$ cat config.mk
export PLATFORM = asap7
export DESIGN_NAME = proximity_zone_detector
export DESIGN_NICKNAME = d
export VERILOG_FILES = /design/src/rtl/proximity_zone_detector.sv
export SDC_FILE = /design/constraint.sdc
export NUM_CORES = 1
export LEC_CHECK = 0
export BUFFER_PORTS_ARGS = -buffer_cell BUFx2_ASAP7_75t_R
export CORE_UTILIZATION = 45
export CORNER = TC
export DETAILED_ROUTE_END_ITERATION = 6
export GPL_TIMING_DRIVEN = 0
export PLACE_DENSITY_LB_ADDON = 0.1
export SYNTH_ARGS = -nofsm -noshare
export SYNTH_HDL_FRONTEND = slang
export SYNTH_SLANG_ARGS = --single-unit
export TNS_END_PERCENT = 20
$ cat constraint.sdc
# times in ps, capacitances in fF
create_clock -name clk -period 850 [get_ports clk]
set_clock_uncertainty 5 [all_clocks]
set_input_delay 85 -clock clk [delete_from_list [all_inputs] [get_ports clk]]
set_output_delay 85 -clock clk [all_outputs]
set_load 10 [all_outputs]
$ cat src/rtl/proximity_zone_detector.sv
// Proximity zone classifier: FAR / EXPECT / PET with hysteresis,
// N-sample confirmation and a stale-sample timeout.
module proximity_zone_detector #(
  parameter int DIST_W      = 20,
  parameter int NEAR_TH     = 511,
  parameter int FAR_TH      = 1279,
  parameter int HYST        = 32,
  parameter int CONFIRM     = 3,
  parameter int TIMEOUT_CYC = 10000000
) (
  input  logic              clk,
  input  logic              rst,
  input  logic [DIST_W-1:0] distance,
  input  logic              dist_valid,
  output logic [1:0]        zone,
  output logic              petting,
  output logic              expecting,
  output logic              zone_change,
  output logic              stale
);

  typedef enum logic [1:0] {
    FAR    = 2'd0,
    EXPECT = 2'd1,
    PET    = 2'd2
  } zone_t;

  localparam int CW = $clog2(CONFIRM + 1);
  localparam int TW = $clog2(TIMEOUT_CYC + 1);

  localparam logic [DIST_W:0] NEAR_LO = (DIST_W+1)'(NEAR_TH);
  localparam logic [DIST_W:0] NEAR_HI = (DIST_W+1)'(NEAR_TH + HYST);
  localparam logic [DIST_W:0] FAR_LO  = (DIST_W+1)'(FAR_TH);
  localparam logic [DIST_W:0] FAR_HI  = (DIST_W+1)'(FAR_TH + HYST);
  localparam logic [CW-1:0]   CONF_V  = CW'(CONFIRM);
  localparam logic [TW-1:0]   TMO_V   = TW'(TIMEOUT_CYC);

  zone_t           zone_q, zone_d;
  zone_t           cand_q, cand_d;
  zone_t           cls;
  logic [CW-1:0]   cnt_q, cnt_d, cnt_inc;
  logic [TW-1:0]   tcnt_q, tcnt_d;
  logic            stale_q, stale_d;
  logic            chg_q, chg_d;
  logic            accept;
  logic [DIST_W:0] d_ext;

  // Zero distance means no echo and is dropped entirely
  assign accept = dist_valid && (distance != '0);
  assign d_ext  = {1'b0, distance};

  // Candidate zone for the current sample, with hysteresis on exit
  always_comb begin
    cls = FAR;
    if (d_ext < NEAR_LO || (zone_q == PET && d_ext < NEAR_HI))
      cls = PET;
    else if (d_ext < FAR_LO || (zone_q != FAR && d_ext < FAR_HI))
      cls = EXPECT;
  end

  // Next-state: confirmation, commit and timeout handling
  always_comb begin
    zone_d  = zone_q;
    cand_d  = cand_q;
    cnt_d   = cnt_q;
    tcnt_d  = tcnt_q;
    stale_d = stale_q;
    chg_d   = 1'b0;
    cnt_inc = '0;
    if (accept) begin
      tcnt_d  = '0;
      stale_d = 1'b0;
      if (cls == zone_q) begin
        cnt_d = '0;
      end else begin
        if (cls != cand_q) begin
          cand_d  = cls;
          cnt_inc = CW'(1);
        end else begin
          cnt_inc = (cnt_q >= CONF_V) ? cnt_q : cnt_q + 1'b1;
        end
        if (cnt_inc >= CONF_V) begin
          zone_d = cls;
          cnt_d  = '0;
          chg_d  = 1'b1;
        end else begin
          cnt_d = cnt_inc;
        end
      end
    end else if (tcnt_q != TMO_V) begin
      tcnt_d = tcnt_q + 1'b1;
      if (tcnt_d == TMO_V) begin
        stale_d = 1'b1;
        zone_d  = FAR;
        cnt_d   = '0;
        chg_d   = (zone_q != FAR);
      end
    end
  end

  // State registers
  always_ff @(posedge clk or posedge rst) begin
    if (rst) begin
      zone_q  <= FAR;
      cand_q  <= FAR;
      cnt_q   <= '0;
      tcnt_q  <= '0;
      stale_q <= 1'b0;
      chg_q   <= 1'b0;
    end else begin
      zone_q  <= zone_d;
      cand_q  <= cand_d;
      cnt_q   <= cnt_d;
      tcnt_q  <= tcnt_d;
      stale_q <= stale_d;
      chg_q   <= chg_d;
    end
  end

  assign zone        = zone_q;
  assign petting     = (zone_q == PET);
  assign expecting   = (zone_q == PET) || (zone_q == EXPECT);
  assign zone_change = chg_q;
  assign stale       = stale_q;

endmodule

==> results of run 1 <==
[layer usage]
layer,vias to the layer above,GRT usage [%]
M7,-,0
M6,0,0
M5,0,1.46
M4,8,2.32
M3,78,15.6
M2,1251,15.7
M1,881,-
[stage by stage]
| step | cell area, µm² | power, mW | cells |
|---|---|---|---|
| after floorplan | 31.7 | 0.0337 | 246 |
| after global placement | 35.5 | 0.0365 | 334 |
| after detailed placement | 35.5 | 0.0366 | 334 |
| after CTS | 36.2 | 0.0630 | 342 |
| after global routing | 36.2 | 0.0650 | 342 |
| final | 36.2 | 0.0626 | 342 |
[placed cells by master (no fill, tap or decap), drive strengths merged]
| master | synthesis | routed |
|---|---|---|
| AO31 | 1 | 1 |
| OR4 | 16 | 16 |
| AO221 | 3 | 3 |
| INV | 18 | 18 |
| NAND3 | 1 | 1 |
| OR2 | 14 | 14 |
| XOR2 | 4 | 4 |
| XNOR2 | 1 | 1 |
| NAND2 | 15 | 15 |
| OA31 | 1 | 1 |
| OR5 | 10 | 10 |
| OA21 | 11 | 11 |
| AOI21 | 3 | 3 |
| OR3 | 13 | 13 |
| NOR3 | 8 | 8 |
| OAI21 | 9 | 9 |
| AND5 | 1 | 1 |
| AND4 | 5 | 5 |
| AND2 | 6 | 6 |
| DFFASRHQN | 32 | 32 |
| AO21 | 1 | 1 |
| TIEHI | 1 | 32 |
| OA211 | 5 | 5 |
| AND3 | 18 | 18 |
| NOR2 | 6 | 6 |
| AOI22 | 1 | 1 |
| OAI22 | 1 | 1 |
| BUF | 10 | 46 |
[power breakdown]
group | switching, mW | internal, mW
registers | 0.00101 | 0.0259
clock network | 0.0147 | 0.0122
logic | 0.00513 | 0.00361
[registers in the layout (all words and copies together), names as in the netlist]
name / cells
cand_q: 2
tcnt_q: 24
stale: 1
zone: 2
zone_change: 1
cnt_q: 2
[cell families after synthesis]
logic type      synth area share, %
xor+xnor                       2.64
buf+inv                        5.87
compound gates                 14.4
flops                          40.0
simple gates                   36.9
other cells                   0.144
[synthesized netlist by cell type, drive strengths merged]
cell type	count	area, µm²
NAND2	15	1.31
OA21	11	1.12
OA211	5	0.583
AO31	1	0.233
AND3	18	1.57
OA31	1	0.219
OR2	14	1.25
OR5	10	1.17
DFFASRHQN	32	12.1
AND5	1	0.117
AND2	6	0.525
NOR3	8	1.28
AOI22	1	0.146
OR4	16	1.63
BUF	10	0.977
NOR2	6	0.525
AO221	3	0.437
TIEHI	1	0.0437
AO21	1	0.0875
XNOR2	1	0.160
OR3	13	1.14
AND4	5	0.510
AOI21	3	0.350
XOR2	4	0.642
INV	18	0.802
NAND3	1	0.160
OAI21	9	1.05
OAI22	1	0.146
[layout make-up]
class	instances	area share (%)
Buffer	10	2.70
Tap cell	60	4.84
Multi-Input combinational cell	154	45.3
Clock buffer	8	1.90
Timing Repair Buffer	28	5.65
Inverter	18	2.22
Sequential cell	32	33.5
Tie cell	32	3.87
[worst paths after layout]
path                                    to  startpoint  slack [ps]
worst max-delay path               zone[1]   tcnt_q[0]         428
worst min-delay path                 stale       stale          53
worst max register to register     zone[1]   tcnt_q[0]         428
worst min register to register       stale       stale          53
max in group asynchronous       tcnt_q[23]         rst         701
min in group asynchronous        cand_q[0]         rst          95
==> results_dict.tcl, run 1 <==
set metrics [dict create \
    tightest_slew_ps 273 \
    leakagePower_nw 26.4 \
    rows 30 \
    max-vdd-ir-drop_mv 0.499 \
    cts_hold_buf 0 \
    htree_levels 2 \
    setup_viol 0 \
    cts_buffers 5 \
    clock_path_buffers 2 \
    postRouteAntennaNets 0 \
    max_slew_margin_pct 14.8 \
    path_buf_inv 2 \
    grt_max_degree 33 \
    hold_viol_final 0 \
    arrival_ps 465 \
    critPathMaxFanout 10 \
    synth_area_um2 30.3 \
    syn_inst 215 \
    drive_above_1_share_pct 31.9 \
    finalSetupTns_ps 0 \
    route.m4.wl_um 48 \
    worst_path_max_delay_cell "DFFASRHQNx1" \
    cp_top_family "simple AND/OR/NAND/NOR gates" \
    wl_m2_um 228 \
    gp_congestion 0.521 \
    min_path_type "flip-flop to flip-flop" \
    worstSetupPathType "flip-flop to flip-flop" \
    pre_cts_slack_ps 431 \
    diodes 0 \
    fill_cells 372 \
    fmax_mhz 2370 \
    vias 2218 \
    register_area_um2 12.1 \
    cts.repair.resized 0 \
    ys_types 33 \
    die_y_um 10.2 \
    start_kind "flip-flop" \
    hold_ws_ps 52.8 \
    r2r_cells 9 \
    die_area_um2 104 \
    clockRootBuffer "BUFx2" \
    io_buffers 28 \
    rsz0062_at_grt "false" \
    yosysSeqAreaShare_pct 40.0 \
    min_period_over_period_pct 49.7 \
    dr.pass1.iters 4 \
    synth.ff_latch_count 32 \
    power_density_nw_per_um2 1730 \
    layout_min_cycle_time_ps 422 \
    avgSynthCellArea_um2 0.141 \
    top_layer "M5" \
    nets 304 \
    drtIter0Drc 41 \
    yosysWarnings 1 \
    start_util_pct 45.9 \
    post-route-util_pct 54.7 \
    status "completed" \
    remaining_drc_errors 0 \
    cp.depth 9 \
    wl_per_cell_um 1.70 \
    pin_count 29 \
    clock_latency_ps 50 \
    wl_m3_um 297 \
    cpPeakStageDelay_ps 84 \
    routed_via_density 6.49 \
    postCtsSetupRepairBufs 0 \
    cts_tree "done" \
    core_area_um2 66.0 \
    grt_pass1_wl_um 952 \
    grt_util_all_layers_pct 7.23 \
    clk_pin_slew_ps 30 \
    whs_path_depth 1 \
    grt_pass1_vias 2068 \
    routed_wl_um 582 \
    dpl.hpwl_um 437 \
    grt-ovfl-total 0 \
    cp_cell_sequence "OR5x1, BUFx6f, OA21x2, OR5x1, AO221x1, OR5x1, BUFx3, OA21x2, OA21x2" \
    maxCapViolCount 0 \
    clock_sinks 32 \
    critPathCaptureType "flip-flop" \
    die_x_um 10.2 \
    required_ps 892 \
    syn2layout_area_growth_pct 19.2 \
    multi_input_area_um2 16.4 \
    fin_ws_ps 428 \
    drv_slew 0 \
]
(Power assumes the default switching activity.)
==> run 2, diff against run 1 <==
- clock period: 850 -> 376 ps (I/O delays scaled with it)
==> results_dict.tcl, run 2 (synthesis results as in run 1) <==
set metrics [dict create \
    start_util_pct 45.9 \
    path_buf_inv 3 \
    worstReg2RegEnd "zone[1]" \
    critPathMostFrequentCell "OA21x2" \
    stdcell_area_um2 37.8 \
    grt_pass1_vias 2163 \
    dr.pass1.iters 2 \
    layout_commonest_cell "BUFx2" \
    min_path_type "input pin to flip-flop" \
    clockRootBuffer "BUFx2" \
    post-route-util_pct 57.2 \
    die_area_um2 104 \
    diodes 0 \
    cpPeakStageDelay_ps 75 \
    largest_reg_flops 24 \
    vias 2336 \
    p_int_mw 0.0946 \
    cp-endpoint "zone[1]" \
    cts_tree "done" \
    required_ps 418 \
    power_density_nw_per_um2 3870 \
    drv_slew 0 \
    r2r_cells 10 \
    min_period_over_period_pct 106 \
    postRouteAntennaNets 0 \
    worst_path_max_delay_cell "DFFASRHQNx1" \
    fin_ws_ps -23.2 \
    worstSetupPathType "flip-flop to flip-flop" \
    status "finished, violations left" \
    violations "setup timing" \
    io_buffers 28 \
    top_register "tcnt_q" \
    routed_via_density 6.53 \
    p_switching_mw 0.0517 \
    crit_start "tcnt_q[3]" \
    tightest_slew_ps 272 \
    die_y_um 10.2 \
    core_area_um2 66.0 \
    nets 320 \
    wl_per_cell_um 1.67 \
    final_cells 358 \
    fmax_mhz 2510 \
    clock_sinks 32 \
    htree_levels 2 \
    p_total_mw 0.146 \
    grt_pass1_wl_um 974 \
    grt_max_degree 33 \
    clock_latency_ps 53 \
    gp_congestion 0.524 \
    cp_top_family "simple AND/OR/NAND/NOR gates" \
    cp_cell_sequence "OR5x1, OR3x1, BUFx6f, BUFx12f, OA21x2, OR3x1, OR5x1, BUFx3, OA21x2, OA21x2" \
    syn2layout_area_growth_pct 24.6 \
    pin_count 29 \
    grt_util_all_layers_pct 7.39 \
    critPathCaptureType "flip-flop" \
    hold_viol_final 0 \
    remaining_drc_errors 0 \
    maxCapViolCount 0 \
    cp.depth 10 \
    leakagePower_nw 30.3 \
    arrival_ps 441 \
    hold_ws_ps 22.6 \
    cts_buffers 5 \
    routed_wl_um 599 \
    clk_pin_slew_ps 36 \
    setup_viol 6 \
    start_kind "flip-flop" \
    critPathMaxFanout 8 \
    layout_common_cells "38 x BUFx2, 32 x DFFASRHQNx1, 32 x TIEHIx1" \
    clock_path_buffers 2 \
    p_clk_share_pct 44.0 \
    reg2reg_slack_ps -23 \
    dpl.hpwl_um 433 \
    dpl.cell_count 334 \
    p_seq_share_pct 41.1 \
    r2r_start "tcnt_q[3]" \
    postPlaceCellArea_um2 35.5 \
    drtIter0Drc 48 \
    cts_hold_buf 0 \
    switching_share_pct 35.4 \
    max_slew_margin_pct 15.0 \
    layout_min_cycle_time_ps 399 \
    drive_above_1_share_pct 36.2 \
    rsz0062_at_grt "true" \
    rows 30 \
    die_x_um 10.2 \
    max-vdd-ir-drop_mv 1.82 \
    grt-ovfl-total 0 \
    p_comb_share_pct 14.9 \
]
==> run 2: area by class of cell <==
cell class	instances	area, µm²
buffer	10	1.12
clock buffer	6	0.569
clock inverter	2	0.160
fill	405	28.3
inverter	18	0.831
multi-input combinational	154	16.4
sequential	32	12.1
tap	60	1.75
tie	32	1.40
timing repair buffer	44	3.44
==> run 2: metrics by stage <==
stage	setup slack, ps	setup TNS [ps]
2_1_floorplan	-17.8	-58.4
3_3_place_gp	-40.4	-191
3_5_place_dp	-39.6	-188
4_1_cts	-26.7	-105
5_1_grt	-31.8	-145
6_report	-23.2	-90.5
==> run 2: worst min path at each step <==
| stage | startpoint | end | cells past startpoint |
|---|---|---|---|
| 3_3_place_gp | stale | stale | 1 |
| 3_5_place_dp | stale | stale | 1 |
| 4_1_cts | dist_valid | tcnt_q[23] | 4 |
| 2_1_floorplan | stale | stale | 1 |
| 6_report | dist_valid | tcnt_q[23] | 4 |
| 5_1_grt | dist_valid | stale | 4 |
==> run 2: routing by layer <==
| metal | global-route usage, % | wire length, µm | up-vias |
|---|---|---|---|
| M1 | - | - | 913 |
| M2 | 15.9 | 223 | 1307 |
| M3 | 15.7 | 309 | 105 |
| M4 | 2.52 | 56 | 11 |
| M5 | 1.67 | 10 | 0 |
| M6 | 0 | 0 | 0 |
| M7 | 0 | 0 | - |
==> run 2: what timing repair did <==
action / 4_1_cts / 5_1_grt
setup buffers: 12 / 4
resized for setup: 2 / 0
endpoints found under the setup margin: 6 / 6
pin swaps: 5 / 3
==> run 2: worst min-delay path: cells and delay by family <==
family	cells	cell delay (ps)
buffers and inverters	2	35
AO/OA/AOI/OAI	2	24
==> run 2: power groups by stage <==
stage          clock network [mW]  registers, mW  logic (mW)
6_report                   0.0645         0.0601      0.0218
3_3_place_gp                    0         0.0629      0.0196
5_1_grt                    0.0679         0.0601      0.0231
4_1_cts                    0.0650         0.0602      0.0212
2_1_floorplan                   0         0.0626      0.0135
3_5_place_dp                    0         0.0630      0.0197
==> run 3, diff against run 2 <==
- PLACE_DENSITY: not set -> 0.68
- PLACE_DENSITY_LB_ADDON: 0.1 -> not set
==> results_dict.tcl, run 3 (synthesis results as in run 1) <==
set metrics [dict create \
    status "finished, violations left" \
    violations "setup timing" \
    maxCapViolCount 0 \
    io_buffers 28 \
    wl_per_cell_um 1.67 \
    pin_count 29 \
    grt_pass1_vias 2195 \
    routed_via_density 6.38 \
    postRouteAntennaNets 0 \
    worst_path_max_delay_cell "DFFASRHQNx1" \
    hold_viol_final 0 \
    max-vdd-ir-drop_mv 1.21 \
    grt_pass1_wl_um 966 \
    min_path_type "input pin to flip-flop" \
    clockRootBuffer "BUFx2" \
    start_kind "flip-flop" \
    fmax_mhz 2600 \
    arrival_ps 415 \
    layout_commonest_cell "BUFx2" \
    rsz0062_at_grt "true" \
    layout_min_cycle_time_ps 385 \
    start_util_pct 45.9 \
    worstSetupPathType "flip-flop to flip-flop" \
    p_total_mw 0.161 \
    p_seq_share_pct 37.5 \
    diodes 0 \
    p_comb_share_pct 13.6 \
    leakagePower_nw 32.8 \
    setup_viol 5 \
    gp_congestion 0.520 \
    p_clk_share_pct 48.9 \
    cp_cell_sequence "OR5x1, OR3x1, BUFx6f, BUFx12f, OA21x2, OR3x1, OR5x1, BUFx3, NOR3x1, OR2x2" \
    cts_buffers 5 \
    clock_latency_ps 52 \
    max_slew_margin_pct 16.0 \
    clock_sinks 32 \
    remaining_drc_errors 0 \
    core_area_um2 66.0 \
    die_area_um2 104 \
    gr-usage-m3_pct 16.2 \
    pre_cts_slack_ps -38.5 \
    dr.pass1.iters 3 \
    drtIter0Drc 51 \
    grt_util_all_layers_pct 7.33 \
    syn2layout_area_growth_pct 28.2 \
    critPathCaptureType "flip-flop" \
    die_x_um 10.2 \
    htree_levels 2 \
    cts_tree "done" \
    switching_share_pct 30.1 \
    drv_slew 0 \
    layout_common_cells "38 x BUFx2, 32 x DFFASRHQNx1, 32 x TIEHIx1" \
    p_switching_mw 0.0484 \
    critPathMaxFanout 8 \
    vias 2349 \
    m4_usage_pct 2.36 \
    drive_above_1_share_pct 38.6 \
    dpl.hpwl_um 434 \
    m2_usage_pct 15.2 \
    grt_busiest_layer "M3" \
    routed_wl_um 614 \
    die_y_um 10.2 \
    cpPeakStageDelay_ps 68 \
    min_period_over_period_pct 102 \
    grt_max_degree 33 \
    nets 330 \
    clock_path_buffers 2 \
    fin_ws_ps -8.96 \
    rows 30 \
    power_density_nw_per_um2 4130 \
    p_int_mw 0.112 \
    required_ps 406 \
    finalSetupTns_ps -31.3 \
    largest_reg_flops 24 \
    tightest_slew_ps 269 \
    top_register "tcnt_q" \
    grt-ovfl-total 0 \
    clk_pin_slew_ps 32 \
]
-- run 3: timing repair --
action                                  4_1_cts  5_1_grt
setup buffers                                16       10
gates resized for setup                       2        1
endpoints found under the setup margin        6        6
pin swaps                                     7        6
hold buffers                                  0        0
-- run 3: worst max-delay path, delay by kind of cell, from the launching register on --
kind	cells	cell delay, ps
AND/OR/NAND/NOR	6	204
flip-flops	1	68
buffers and inverters	3	65
AO/OA/AOI/OAI	1	24
-- run 3: routing by layer --
| layer | vias to the layer above | routed length, µm | share of wire, % |
|---|---|---|---|
| M3 | 103 | 327 | 53 |
| M1 | 933 | - | - |
| M4 | 10 | 57 | 9.3 |
| M6 | 0 | 0 | 0 |
| M7 | - | 0 | 0 |
| M5 | 0 | 8 | 1.3 |
| M2 | 1303 | 221 | 36 |
-- run 3: metrics by stage --
stage	cell area (µm²)	hold WS [ps]	cells	utilization, %
final	38.9	22.0	368	58.9
after global routing	38.9	21.7	368	58.9
after CTS	38.0	22.0	358	57.5
after global placement	35.5	53.6	334	53.8
after floorplan	31.7	51.4	246	-
after detailed placement	35.5	54.5	334	53.8
-- run 3: final cells by class --
type	count	area (µm²)
timing repair buffer	54	4.32
fill	359	27.2
inverter	18	0.831
tie	32	1.40
tap	60	1.75
sequential	32	12.1
clock buffer	8	0.948
multi-input combinational	154	16.4
buffer	10	1.12
-- run 3: final timing paths --
kind                       startpoint     endpoint  slack [ps]  cells past startpoint
min in group asynchronous         rst    tcnt_q[9]          47                      2
max in group asynchronous         rst   tcnt_q[21]         276                      2
min reg2reg                     stale        stale          52                      1
max reg2reg                 tcnt_q[0]  zone_change          -9                     10
max                         tcnt_q[0]  zone_change          -9                     10
min                        dist_valid        stale          22                      4
-- run 3: power groups by stage --
stage | registers [mW] | logic, mW | clock network [mW]
after floorplan | 0.0626 | 0.0135 | 0
after global placement | 0.0629 | 0.0195 | 0
after detailed placement | 0.0629 | 0.0196 | 0
after CTS | 0.0602 | 0.0213 | 0.0796
after global routing | 0.0602 | 0.0229 | 0.0824
final | 0.0601 | 0.0218 | 0.0786
